### config.mk
export PLATFORM = ihp-sg13g2
export DESIGN_NAME = hazard_sequencer
export DESIGN_NICKNAME = d
export VERILOG_FILES = /design/src/rtl/hazard_sequencer.sv
export SDC_FILE = /design/constraint.sdc
export NUM_CORES = 1
export LEC_CHECK = 0
export CAP_MARGIN = 20
export CORE_AREA = 20 20 83 86
export CTS_BUF_LIST = sg13g2_buf_2
export CTS_CLUSTER_DIAMETER = 80
export DETAILED_ROUTE_END_ITERATION = 10
export DIE_AREA = 0 0 103 106
export DONT_BUFFER_PORTS = 1
export GPL_TIMING_DRIVEN = 0
export SYNTH_ARGS = -nofsm -noshare
export SYNTH_HDL_FRONTEND = slang
export SYNTH_SLANG_ARGS = --single-unit
### constraint.sdc
create_clock -name clk -period 1.05 [get_ports clk]
set_clock_uncertainty 0.2 [all_clocks]
set_input_delay 0.21 -clock clk [delete_from_list [all_inputs] [get_ports clk]]
set_output_delay 0.21 -clock clk [all_outputs]
set_load 0.02 [all_outputs]
### src/rtl/hazard_sequencer.sv
// ---------------------------------------------------------------------------
// hazard_sequencer
//
// Central hazard and sequencing controller for the RV32IM 5-stage pipeline.
// Produces stall and flush controls for the F/D, D/E and E/M pipeline
// registers, the E-stage operand forwarding selects, and sequences the
// iterative divider while a DIV/DIVU/REM/REMU instruction sits in E.
//
// The flush outputs drive the sclr input of each pipeline register.
// All stall, flush and forward outputs are combinational from the current
// divider state and the current inputs.
//
// Optional build macro:
//   HAZARD_PERF_EN  adds the stall_cnt / flush_cnt performance counters.
//                   When undefined the ports and counters are absent.
//
// Parameters:
//   DIV_LAT   divider cycles before the result is valid (1..63)
//   WB_LOAD   wb_sel encoding that marks a load
//
// Ports:
//   clk         pipeline clock
//   sclr        synchronous active-high reset
//   rs1_addrD   D-stage source 1          rs2_addrD   D-stage source 2
//   rs1_addrE   E-stage source 1          rs2_addrE   E-stage source 2
//   rd_addrE    E-stage destination       rd_wrenE    E-stage writes rd
//   wb_selE     E-stage writeback select
//   rd_addrM    M-stage destination       rd_wrenM    M-stage writes rd
//   rd_addrW    W-stage destination       rd_wrenW    W-stage writes rd
//   br_takenE   branch/jump redirect resolved in E
//   div_reqE    divide/remainder instruction in E
//   stallF      hold PC
//   stallD      hold F/D register
//   stallE      hold D/E register
//   flushD      clear F/D register
//   flushE      clear D/E register
//   flushM      clear E/M register
//   fwd_a_selE  operand A source: 00 regfile, 01 W result, 10 M result
//   fwd_b_selE  operand B source, same encoding
//   div_busy    divider running
//   div_done    divider result valid this cycle
//   stall_cnt   (HAZARD_PERF_EN) cycles with stallF set, wraps at 2^32
//   flush_cnt   (HAZARD_PERF_EN) cycles with flushD or flushE set
// ---------------------------------------------------------------------------
//
// state    | meaning
// ---------+-----------------------------------------------------------------
// IDLE     | no divide in flight; a div_reqE seen here starts the divider
// DIV_RUN  | divider iterating; pipeline held, bubble fed into M
// DIV_DONE | result valid for one cycle; the divide advances to M
//
module hazard_sequencer #(
  parameter int         DIV_LAT = 32,
  parameter logic [1:0] WB_LOAD = 2'b01
) (
  input  logic       clk,
  input  logic       sclr,
  input  logic [4:0] rs1_addrD,
  input  logic [4:0] rs2_addrD,
  input  logic [4:0] rs1_addrE,
  input  logic [4:0] rs2_addrE,
  input  logic [4:0] rd_addrE,
  input  logic       rd_wrenE,
  input  logic [1:0] wb_selE,
  input  logic [4:0] rd_addrM,
  input  logic       rd_wrenM,
  input  logic [4:0] rd_addrW,
  input  logic       rd_wrenW,
  input  logic       br_takenE,
  input  logic       div_reqE,
  output logic       stallF,
  output logic       stallD,
  output logic       stallE,
  output logic       flushD,
  output logic       flushE,
  output logic       flushM,
  output logic [1:0] fwd_a_selE,
  output logic [1:0] fwd_b_selE,
  output logic       div_busy,
  output logic       div_done
`ifdef HAZARD_PERF_EN
  ,
  output logic [31:0] stall_cnt,
  output logic [31:0] flush_cnt
`endif
);

  typedef enum logic [1:0] {
    IDLE     = 2'd0,
    DIV_RUN  = 2'd1,
    DIV_DONE = 2'd2
  } divState_t;

  // Counter is loaded with DIV_LAT-1 so that the terminal count of zero
  // marks the last of exactly DIV_LAT run cycles.
  localparam logic [5:0] CNT_LOAD = 6'(DIV_LAT - 1);

  divState_t  state;
  divState_t  stateNext;
  logic [5:0] cnt;
  logic [5:0] cntNext;

  logic       loadUse;
  logic       divRun;

  // ------------------------------------------------------------------------
  // Forwarding
  // ------------------------------------------------------------------------
  function automatic logic [1:0] fwdSel(
    input logic [4:0] srcAddr,
    input logic       wrenM,
    input logic [4:0] addrM,
    input logic       wrenW,
    input logic [4:0] addrW
  );
    logic [1:0] sel;
    sel = 2'b00;
    // M is the younger producer, so it wins over W; x0 is never forwarded.
    if (wrenM && (addrM != 5'd0) && (addrM == srcAddr)) begin
      sel = 2'b10;
    end else if (wrenW && (addrW != 5'd0) && (addrW == srcAddr)) begin
      sel = 2'b01;
    end
    return sel;
  endfunction

  assign fwd_a_selE = fwdSel(rs1_addrE, rd_wrenM, rd_addrM, rd_wrenW, rd_addrW);
  assign fwd_b_selE = fwdSel(rs2_addrE, rd_wrenM, rd_addrM, rd_wrenW, rd_addrW);

  // ------------------------------------------------------------------------
  // Load-use detection
  // ------------------------------------------------------------------------
  assign loadUse = (wb_selE == WB_LOAD) && rd_wrenE && (rd_addrE != 5'd0) &&
                   ((rd_addrE == rs1_addrD) || (rd_addrE == rs2_addrD));

  // ------------------------------------------------------------------------
  // Divider FSM
  // ------------------------------------------------------------------------
  always_ff @(posedge clk) begin
    if (sclr) begin
      state <= IDLE;
      cnt   <= 6'd0;
    end else begin
      state <= stateNext;
      cnt   <= cntNext;
    end
  end

  always_comb begin
    stateNext = state;
    cntNext   = cnt;
    case (state)
      IDLE: begin
        if (div_reqE) begin
          stateNext = DIV_RUN;
          cntNext   = CNT_LOAD;
        end
      end
      DIV_RUN: begin
        if (cnt == 6'd0) begin
          stateNext = DIV_DONE;
        end else begin
          cntNext = cnt - 6'd1;
        end
      end
      DIV_DONE: begin
        // The divide still presents div_reqE this cycle; returning to IDLE
        // unconditionally keeps it from restarting the divider.
        stateNext = IDLE;
      end
      default: begin
        stateNext = IDLE;
        cntNext   = 6'd0;
      end
    endcase
  end

  assign divRun   = (state == DIV_RUN);
  assign div_busy = divRun;
  assign div_done = (state == DIV_DONE);

  // ------------------------------------------------------------------------
  // Stall / flush resolution
  // ------------------------------------------------------------------------
  always_comb begin
    stallF = 1'b0;
    stallD = 1'b0;
    stallE = 1'b0;
    flushD = 1'b0;
    flushE = 1'b0;
    flushM = 1'b0;
    if (divRun) begin
      // E holds the divide, so hazards seen in E cannot clear anything;
      // the whole front end freezes and M receives a bubble.
      stallF = 1'b1;
      stallD = 1'b1;
      stallE = 1'b1;
      flushM = 1'b1;
    end else begin
      flushD = br_takenE;
      flushE = br_takenE | loadUse;
      stallF = loadUse;
      // A flush of F/D overrides the load-use hold of that register.
      stallD = loadUse & ~br_takenE;
      stallE = 1'b0;
    end
  end

`ifdef HAZARD_PERF_EN
  // ------------------------------------------------------------------------
  // Performance counters
  // ------------------------------------------------------------------------
  always_ff @(posedge clk) begin
    if (sclr) begin
      stall_cnt <= 32'd0;
      flush_cnt <= 32'd0;
    end else begin
      if (stallF) begin
        stall_cnt <= stall_cnt + 32'd1;
      end
      if (flushD | flushE) begin
        flush_cnt <= flush_cnt + 32'd1;
      end
    end
  end
`endif

endmodule

Yosys cells after proc, flatten, opt, wreduce, memory -nomap -nowiden:

Cells that the tools add are included.

* word-level logic and storage cells: 51
* input bits: 44
* register bits: 8

* multiplexer cells: 15
* reduce and logical (&&, ||, !) cells: 17
* eq/ne operators: 12
* bitwise logic cells: 4
* $add $sub $neg: 1

Operators with widths (number)
* $eq A5 B5 Y1: 6
* $pmux W6 S3: 1
* $reduce_bool A5 Y1: 3
* $mux W6: 2
* $logic_and A1 B1 Y1: 9
* $mux W2: 4
* $mux W1: 7
* $logic_not A6 Y1: 1
* $sub A6 B1 Y6 const B: 1
* $eq A2 B1 Y1 const B: 2
* $ne A2 B2 Y1 const B: 2
* $pmux W2 S2: 1
* $reduce_and A3 Y1: 1
* $eq A2 B2 Y1 const B: 1
* $logic_not A2 Y1: 1
* $ne A2 B1 Y1 const B: 1
* $not A1 Y1: 2
* $reduce_and A2 Y1: 1
* $and A1 B1 Y1: 1
* $logic_or A1 B1 Y1: 1
* $or A1 B1 Y1: 1

Longest topological paths before layout:

Gate-level depths: netlist (run 1).

* depth in word-level cells: 6
* depth in mapped cells: 4

Worst setup path before layout (run 1):

OpenSTA, ideal clock, no wires.

* path type: input port to output port
* start point: input rd_addrM[2]
* end point: output fwd_a_selE[0]
* arrival time: 1001 ps
* required time: 640 ps
* path slack: -361 ps
* stages on the path: 4
* cell sequence: or4_1 o21ai_1 nor4_1 nor4_1

* cells in the longest elaborated chain, start to end: 4
* elaborated cells on any way between the ends: 5

RTL lines
* from (decl): line 65 `input logic [4:0] rd_addrM,`
* $reduce_bool A5 Y1: line 119 `if (wrenM && (addrM != 5'd0) && (addrM == srcAddr)) begin`
* $logic_and A1 B1 Y1: line 119
* $logic_and A1 B1 Y1 *: line 119
* $mux W2 *: line 119
* to (decl): line 77 `output logic [1:0] fwd_a_selE,`

Mark *: on every way between the ends. The rest lies on a longest branch, timed or not.

Worst setup path in the final report (run 1):

* start point: input rd_addrM[2]
* end point: output fwd_b_selE[0]

* cells in the longest elaborated chain, start to end: 4
* elaborated cells on any way between the ends: 5

RTL lines
* $reduce_bool A5 Y1: line 119
* $logic_and A1 B1 Y1: line 119
* $logic_and A1 B1 Y1 *: line 119
* $mux W2 *: line 119
* to (decl): line 78 `output logic [1:0] fwd_b_selE,`

Marks and branches as above.

==> reports/qor.csv, run 1 <==
metric,value,unit
power.leakage,122,nW
ant_nets,0,
antenna_found_initial,0,
fin_util,0.536,
area_growth,36.6,%
final_cell_mix,"xor2_1 (24), buf_1 (18), buf_2 (8), tiehi (8), dfrbpq_2 (7)",
final_nets,190,
startpoint_type,input pin,
setup_viol,15,
vias,883,
die_y,106,um
cap_viol_max_count,0,
fillers,213,
cp_max_fo,3,
yosysTopAreaCellShare,0.265,
p_total,0.935,mW
cp.arrival,0.97,ns
power_density,462,nW/um^2
cts_buffers,3,
synth_top_area_cell,dfrbpq_1,
initial_core_util,0.392,
max-slew-margin-rel,0.870,
grt_max_degree,6,
drive_gt1_frac,0.319,
dieArea,10900,um^2
die_w,103,um
cts_tree,done,
ys_seq_area_frac,0.265,
tap_cells,0,
drt-initial-drc-count,34,
ios,56,
cts.sinks,8,
hp-class,in2reg,
cp_data_required_time,0.64,ns
syn_avg_cell_area,13.8,um^2
period_minus_slack,1.38,ns
grtUsageTotal,0.0521,
synth.area.top_cells,"dfrbpq_1 (26%), xor2_1 (24%), xnor2_1 (5.9%)",
violations,negative setup slack,
yosys_warnings,1,
slew_violations,0,
clkLatencyLatePin,0.15,ns
r2r_slack,-0.05,ns
antenna_cells,0,
place_congestion,0.584,
worst_slew_pin_slew,0.327,ns
grt_pass1_vias,837,
synth_seq_cells,8,
rsz0062_at_grt,true,
final_common_cell,xor2_1,
path_clk_slew,0.05,ns
yosysUniqueCellTypes,22,
endpoint_kind,output port,
drv_fanout,0,
ir_worst_vdd,3.89,mV
fin_crit_sh,1.31,
finalHoldViolCount,0,
syn_area,1480,um^2
wl_per_cell,29.7,um
design_area,2020,um^2
dpl.hpwl,3170,um
grt_pass1_wl,6020,um
clk_path_buf_depth,2,
htree_num_levels,1,
synth_cells,107,
drc,0,
place_area,1580,um^2
root_buffer,buf_2,
crit_type,in2out,
grt_overflow,0,
clock.fmax,0.726,GHz
status,"finished, violations left",
coreArea,3770,um^2
rows,16,
viasPerCell,6.13,
routed_wl,4280,um
firstDrtPassIters,4,
port_buffers,0,
worst_slack,-0.327,ns
post-place-ws,-0.327,ns
-- cell type report --
type	instances	area [um^2]	share of cell area
inverters	5	47.2	0.0233
plain buffers	2	68.9	0.0341
repair buffers	27	254	0.126
tie cells	8	58.1	0.0287
multi-input cells	91	1160	0.575
clock buffers	3	27.2	0.0135
flip-flops and latches	8	405	0.200
-- worst max-delay path, stage by stage --
cell and delay, ns:
or4_1 0.19, o21ai_1 0.15, buf_1 0.12, nor4_2 0.08, nor4_2 0.21
-- cell families after synthesis --
kind of cell    after synthesis  share of synthesized area
buf+inv                       7                     0.0282
simple gates                 44                      0.282
xor+xnor                     30                      0.294
other cells                   1                    0.00490
compound gates               17                      0.126
flops                         8                      0.265
-- worst paths after layout --
check	start	to	depth (start not counted)
worst max register to register	state[0]$_SDFFE_PP0P_	cnt[4]$_SDFFE_PP0P_	6
worst min-delay path	sclr	cnt[1]$_SDFFE_PP0P_	3
worst max-delay path	rd_addrM[2]	fwd_b_selE[0]	5
worst min register to register	cnt[5]$_SDFFE_PP0P_	cnt[5]$_SDFFE_PP0P_	1
-- per-layer routing --
| layer | track usage | routed length, um |
|---|---|---|
| Metal2 | 0.153 | 2690 |
| Metal3 | 0.0688 | 1530 |
| Metal4 | 0 | 58 |
| Metal5 | 0 | 0 |
-- flip-flops by register name, indices dropped and copies added (netlist names) --
name   cells
state      2
cnt        6
-- report_power, final --
group          internal [mW]  total (mW)  switching [mW]
clock                 0.0565       0.123          0.0665
combinational          0.174       0.329           0.155
sequential             0.456       0.483          0.0273
total                  0.686       0.935           0.249
-- through the flow --
| stage | cells | TNS, ns | hold slack [ns] |
|---|---|---|---|
| 2_1_floorplan | 114 | -0.737 | 0.0461 |
| 3_3_place_gp | 114 | -1.77 | 0.0616 |
| 3_5_place_dp | 114 | -1.97 | 0.0663 |
| 4_1_cts | 133 | -1.44 | 0.0491 |
| 5_1_grt | 144 | -2.31 | 0.0533 |
| 6_report | 144 | -1.53 | 0.0595 |
-- synth_stat cells --
cell / number
buf_1: 2
dfrbpq_1: 8
nand2b_1: 3
a21o_1: 1
a21oi_1: 4
xor2_1: 24
nor3_2: 1
nand3b_1: 2
or4_1: 4
o21ai_1: 6
nand2_1: 7
nand3_1: 3
nor3_1: 6
and2_1: 2
xnor2_1: 6
a22oi_1: 1
nor2_1: 8
tiehi: 1
nor4_1: 5
inv_1: 5
a221oi_1: 5
nor2b_1: 3
-- repair_timing --
item | 4_1_cts | 5_1_grt
setup buffers | 15 | 12
endpoints found under the hold margin | 3 | 0
pin swaps | 7 | 21
endpoints found under the setup margin | 18 | 18
hold buffers | 1 | 0
gates resized for setup | 20 | 23
Power figures use the tool's default switching activity.
==> run 2, diff against run 1 <==
==> constraint.sdc (replaced) <==
create_clock -name clk -period 1.3 [get_ports clk]
set_clock_uncertainty 0.2 [all_clocks]
set_input_delay 0.26 -clock clk [delete_from_list [all_inputs] [get_ports clk]]
set_output_delay 0.26 -clock clk [all_outputs]
set_load 0.02 [all_outputs]
==> reports/qor.csv, run 2 (synthesized netlist as in run 1, its figures left out) <==
metric,value,unit,change
cts_buffers,3,,unchanged
initial_core_util,0.392,,unchanged
path_cells,or4_1 > o21ai_1 > nor4_2 > nor4_2,,
dieArea,10900,um^2,unchanged
fin_crit_sh,1.10,,
area_growth,10.9,%,
drive_gt1_frac,0.119,,-0.201
dpl.hpwl,3140,um,-0.85%
min_path_cells,1,,-2
vias,726,,-18%
antenna_found_initial,0,,unchanged
cpPeakStageDelay,0.22,ns,about the same
wl_metal4,27,um,-53%
place_congestion,0.632,,+8.3%
drv_fanout,0,,unchanged
crit_top_cell,nor4_2,,
clkLatencyLatePin,0.15,ns,about the same
final_nets,164,,-14%
reg2reg_to,cnt[4]$_SDFFE_PP0P_,,
routedLengthmetal2,2080,um,-23%
wl_per_cell,29.8,um,+0.14%
clock.fmax,0.702,GHz,
cts_tree,done,,
root_buffer,buf_2,,
port_buffers,0,,unchanged
dp_cells,114,,unchanged
r2r_slack,0.13,ns,+0.18 ns
post-place-ws,-0.144,ns,+0.184 ns
grt_max_degree,9,,+3
startpoint_type,input pin,,
ir_worst_vdd,1.57,mV,-60%
rsz0062_at_grt,true,,
instances_no_fill,118,,-18%
top_register,cnt,,
viasPerCell,6.15,,+0.34%
final_cell_mix,"xor2_1 (24), nor2_1 (8), tiehi (8)",,
crit_type,in2out,,
r2r_cells,4,,-2
finalHoldViolCount,0,,unchanged
final_common_cell,xor2_1,,
path_clk_slew,0.05,ns,about the same
cp_data_required_time,0.84,ns,+0.20 ns
cap_viol_max_count,0,,unchanged
clk_path_buf_depth,2,,unchanged
htree_num_levels,1,,unchanged
rows,16,,unchanged
place_area,1570,um^2,-0.11%
period_minus_slack,1.43,ns,
ant_nets,0,,unchanged
violations,negative setup slack,,
status,"finished, violations left",,
endpoint_kind,output port,,
design_area,1640,um^2,-19%
slew_violations,0,,unchanged
wl_metal3,1400,um,-8.4%
cts.sinks,8,,unchanged
antenna_cells,0,,unchanged
setup_viol,5,,-10
largest_reg_flops,6,,unchanged
hp-class,reg2reg,,
routed_wl,3510,um,-18%
cp.arrival,0.97,ns,about the same
p_total,0.639,mW,-32%
coreArea,3770,um^2,unchanged
grt_pass1_vias,741,,-11%
critPathSlowestCell,nor4_2,,
worst_slew_pin_slew,0.329,ns,+0.00188 ns
grt_pass1_wl,5170,um,-14%
cp_max_fo,3,,unchanged
reg.largest.list,"cnt x6, state x2",,
ios,56,,unchanged
min-delay-start,cnt[5]$_SDFFE_PP0P_,,
max-slew-margin-rel,0.869,,about the same
die_w,103,um,unchanged
grt_overflow,0,,unchanged
timing.rr.start,cnt[2]$_SDFFE_PP0P_,,
power.leakage,136,nW,+12%
grtUsageTotal,0.0436,,-0.00848
worst_slack,-0.125,ns,+0.202 ns
die_y,106,um,unchanged
power_density,389,nW/um^2,-16%
whs_endpoint,cnt[5]$_SDFFE_PP0P_,,
setup_tns,-0.282,ns,+1.24 ns
drt-initial-drc-count,8,,-76%
tap_cells,0,,unchanged
drc,0,,unchanged
firstDrtPassIters,4,,unchanged
## run 2: cell types whose count changed in the layout (fill, tap and decap cells not counted), sizes merged
cell / previous run / this run
buf: 31 / 5
## run 2: how the worst max path moves through the flow
stage	depth (start not counted)	endpoint	startpoint
2_1_floorplan	4	fwd_a_selE[0]	rd_addrM[2]
3_3_place_gp	4	fwd_b_selE[0]	rd_addrM[2]
3_5_place_dp	4	fwd_b_selE[0]	rd_addrM[2]
4_1_cts	4	fwd_b_selE[0]	rd_addrM[2]
5_1_grt	4	fwd_b_selE[0]	rd_addrM[2]
6_report	4	fwd_a_selE[0]	rd_addrM[2]
## run 2: worst max-delay path: cells and delay by family
kind | cells | cell delay, ns
and+or+nand+nor | 3 | 0.54
AOI/OAI and AO/OA | 1 | 0.15
## run 2: per-stage QoR
stage / utilization / hold WS (ns)
floorplan: - / 0.0461
global placement: 0.417 / 0.0517
detailed placement: 0.417 / 0.0617
CTS: 0.430 / 0.0781
global route: 0.435 / 0.0985
finish: 0.435 / 0.0848
## run 2: what timing repair did
item	CTS	global route
pin swaps	6	2
resized for setup	2	4
hold endpoints to repair	3	0
setup buffers	0	0
endpoints found under the setup margin	7	7
hold buffers	1	0
## run 2: layout make-up
type,count,area [um^2]
Fill cell,247,2130
Multi-Input combinational cell,91,1100
Sequential cell,8,394
Tie cell,8,58.1
Inverter,5,30.8
Clock buffer,3,27.2
Timing Repair Buffer,1,16.3
Buffer,2,14.5
## run 2: power breakdown
group	total (mW)	switching, mW	internal (mW)
Combinational	0.163	0.0899	0.0731
Clock	0.0957	0.0500	0.0456
Sequential	0.380	0.0172	0.363
Total	0.639	0.157	0.481
## run 2: metal layers
metal | vias to the layer above | track usage | part of all wire
Metal3 | 4 | 0.0622 | 0.40
Metal4 | 0 | 0 | 0.0077
Metal5 | - | 0 | 0
Metal2 | 327 | 0.121 | 0.59
Metal1 | 395 | - | -
==> run 3, diff against run 2 <==
--- a/config.mk
+++ b/config.mk
@@ -5,6 +5,7 @@
 export SDC_FILE = /design/constraint.sdc
 export NUM_CORES = 1
 export LEC_CHECK = 0
+export ABC_AREA = 1
 export CAP_MARGIN = 20
 export CORE_AREA = 20 20 83 86
 export CTS_BUF_LIST = sg13g2_buf_2
==> constraint.sdc (replaced) <==
create_clock -name clk -period 1.2 [get_ports clk]
set_clock_uncertainty 0.2 [all_clocks]
set_input_delay 0.24 -clock clk [delete_from_list [all_inputs] [get_ports clk]]
set_output_delay 0.24 -clock clk [all_outputs]
set_load 0.02 [all_outputs]
==> reports/qor.csv, run 3 <==
metric,value,unit,change
status,"finished, violations left",,
violations,negative setup slack,,
syn_avg_cell_area,11.9,um^2,-14%
firstDrtPassIters,4,,unchanged
critPathSlowestCell,nor2_2,,
ios,56,,unchanged
largest_reg_flops,6,,unchanged
grt_max_degree,9,,unchanged
wl_per_cell,26.2,um,-12%
dieArea,10900,um^2,unchanged
synth_cells,139,,+30%
top_register,cnt,,
antenna_found_initial,0,,unchanged
synth_flop_cell,dfrbpq_1,,
slew_violations,0,,unchanged
clk_path_buf_depth,2,,unchanged
cts.sinks,8,,unchanged
ant_nets,0,,unchanged
fin_crit_sh,1.09,,
port_buffers,0,,unchanged
setup_viol,8,,+3
max-slew-margin-rel,0.897,,+0.0282
rows,16,,unchanged
yosys_warnings,1,,unchanged
worst_slack,-0.114,ns,+0.0114 ns
ir_worst_vdd,4.43,mV,+180%
root_buffer,buf_2,,
drt-initial-drc-count,37,,+29
grtUsageTotal,0.0534,,+0.00973
path_cells,inv_4 > nor2_2 > nor2_2 > a21oi_2,,
worst_slew_pin_slew,0.258,ns,-0.0706 ns
synth_top_area_cell,dfrbpq_1,,
routed_wl,4140,um,+18%
crit_type,reg2out,,
cp_max_fo,8,,+5
syn_area,1650,um^2,+11%
viasPerCell,5.78,,-6.1%
final_cell_mix,"nand2_1 (30), xnor2_1 (21), nor2_1 (12)",,
final_common_cell,nand2_1,,
path_clk_slew,0.05,ns,about the same
crit_top_cell,nor2_2,,
die_w,103,um,unchanged
yosysMostFrequentCell,nand2_1,,
dpl.hpwl,3440,um,+9.4%
drive_gt1_frac,0.184,,+0.0649
cpPeakStageDelay,0.21,ns,about the same
r2r_slack,-0.01,ns,-0.14 ns
power.leakage,122,nW,-10%
synth.area.top_cells,"dfrbpq_1 (24%), xnor2_1 (19%), nand2_1 (14%)",,
ys_seq_area_frac,0.238,,-0.0268
die_y,106,um,unchanged
grt_pass1_wl,6210,um,+20%
reg2reg_to,cnt[4]$_SDFFE_PP0P_,,
place_congestion,0.602,,-4.8%
power_density,385,nW/um^2,-0.93%
endpoint_kind,output port,,
initial_core_util,0.437,,+0.0442
finalHoldViolCount,0,,unchanged
area_growth,15.5,%,
coreArea,3770,um^2,unchanged
startpoint_type,flip-flop,,
clkLatencyLatePin,0.15,ns,about the same
cp_data_required_time,0.76,ns,-0.08 ns
reg.largest.list,"cnt x6, state x2",,
synth_common_cells,"nand2_1 (32), xnor2_1 (21), nor2_1 (15)",,
rsz0062_at_grt,true,,
drc,0,,unchanged
cp-startpoint,state[0]$_SDFFE_PP0P_,,
antenna_cells,0,,unchanged
timing.hold.ws,0.0783,ns,-0.00654 ns
grt_pass1_vias,900,,+21%
yosysTopAreaCellShare,0.238,,-0.0268
htree_num_levels,1,,unchanged
cap_viol_max_count,0,,unchanged
drv_fanout,0,,unchanged
timing.rr.start,state[0]$_SDFFE_PP0P_,,
yosysUniqueCellTypes,23,,+4.5%
final_nets,204,,+24%
clock.fmax,0.761,GHz,
p_total,0.733,mW,+15%
r2r_cells,6,,+2
grt_overflow,0,,unchanged
cts_buffers,3,,unchanged
synth_seq_cells,8,,unchanged
hp-class,in2reg,,
tap_cells,0,,unchanged
fillers,238,,-3.6%
period_minus_slack,1.31,ns,
vias,913,,+26%
cp.arrival,0.87,ns,-0.10 ns
cts_tree,done,,
endpoint,stallD,,
-- run 3: cell types whose count changed after synthesis, sizes merged, moves of 3 or more --
cell	delta
a221oi	-5
inv	+5
nand2	+26
nand3	+7
nor2	+9
nor3	+3
nor4	-3
o21ai	-3
or4	-4
xnor2	+15
xor2	-15
-- run 3: worst min-delay path by stage --
| stage | endpoint | cells past startpoint | slack (ns) | from |
|---|---|---|---|---|
| after floorplan | state[0]$_SDFFE_PP0P_ | 1 | 0.08 | state[1]$_SDFFE_PP0P_ |
| after global placement | state[0]$_SDFFE_PP0P_ | 1 | 0.09 | state[1]$_SDFFE_PP0P_ |
| after detailed placement | state[0]$_SDFFE_PP0P_ | 1 | 0.09 | state[1]$_SDFFE_PP0P_ |
| after CTS | cnt[3]$_SDFFE_PP0P_ | 3 | 0.07 | sclr |
| after global routing | cnt[0]$_SDFFE_PP0P_ | 3 | 0.08 | sclr |
| final | cnt[3]$_SDFFE_PP0P_ | 3 | 0.08 | sclr |
-- run 3: logic make-up after synthesis --
| logic type | count (synthesis) | synth area share |
|---|---|---|
| AND/OR/NAND/NOR | 80 | 0.404 |
| XOR/XNOR | 30 | 0.264 |
| buffers and inverters | 12 | 0.0430 |
| AO/OA/AOI/OAI | 8 | 0.0463 |
| flip-flops | 8 | 0.238 |
| other | 1 | 0.00441 |
-- run 3: critical path, delay by kind of cell, from the launching register on --
kind | cells | cell delay (ns)
compound gates | 1 | 0.14
buf+inv | 1 | 0.03
flops | 1 | 0.20
simple gates | 2 | 0.36
-- run 3: power breakdown --
| group | switching, mW | total (mW) | internal (mW) |
|---|---|---|---|
| Combinational | 0.128 | 0.229 | 0.100 |
| Clock | 0.0521 | 0.102 | 0.0493 |
| Sequential | 0.0111 | 0.403 | 0.392 |
-- run 3: area by class of cell --
class | count | area (um^2) | share of cell area
multi-input cells | 118 | 1260 | 0.663
flip-flops and latches | 8 | 396 | 0.208
repair buffers | 9 | 83.5 | 0.0439
inverters | 10 | 63.5 | 0.0334
tie cells | 8 | 58.1 | 0.0305
clock buffers | 3 | 27.2 | 0.0143
plain buffers | 2 | 14.5 | 0.00763
-- run 3: through the flow --
stage          worst slack [ns]  utilization  cells  setup TNS (ns)  area (um^2)
2_1_floorplan          -0.00826            -    146        -0.00826         1730
3_3_place_gp             -0.155        0.459    146           -1.14         1730
3_5_place_dp             -0.161        0.459    146           -1.21         1730
4_1_cts                  -0.137        0.497    157          -0.389         1870
5_1_grt                  -0.179        0.504    158           -1.23         1900
6_report                 -0.114        0.504    158          -0.248         1900
-- run 3: metal layers --
layer   track usage  vias up  wire [um]
Metal1            -      478          -
Metal5            0        -          0
Metal3       0.0836       34       1780
Metal4            0        0        202
Metal2        0.138      401       2150
-- run 3: repair_timing --
action / CTS / global route
hold buffers: 1 / 0
gates resized for setup: 11 / 3
setup endpoints to repair: 15 / 15
setup buffers: 7 / 2
pin swaps: 12 / 9
hold endpoints to repair: 2 / 0
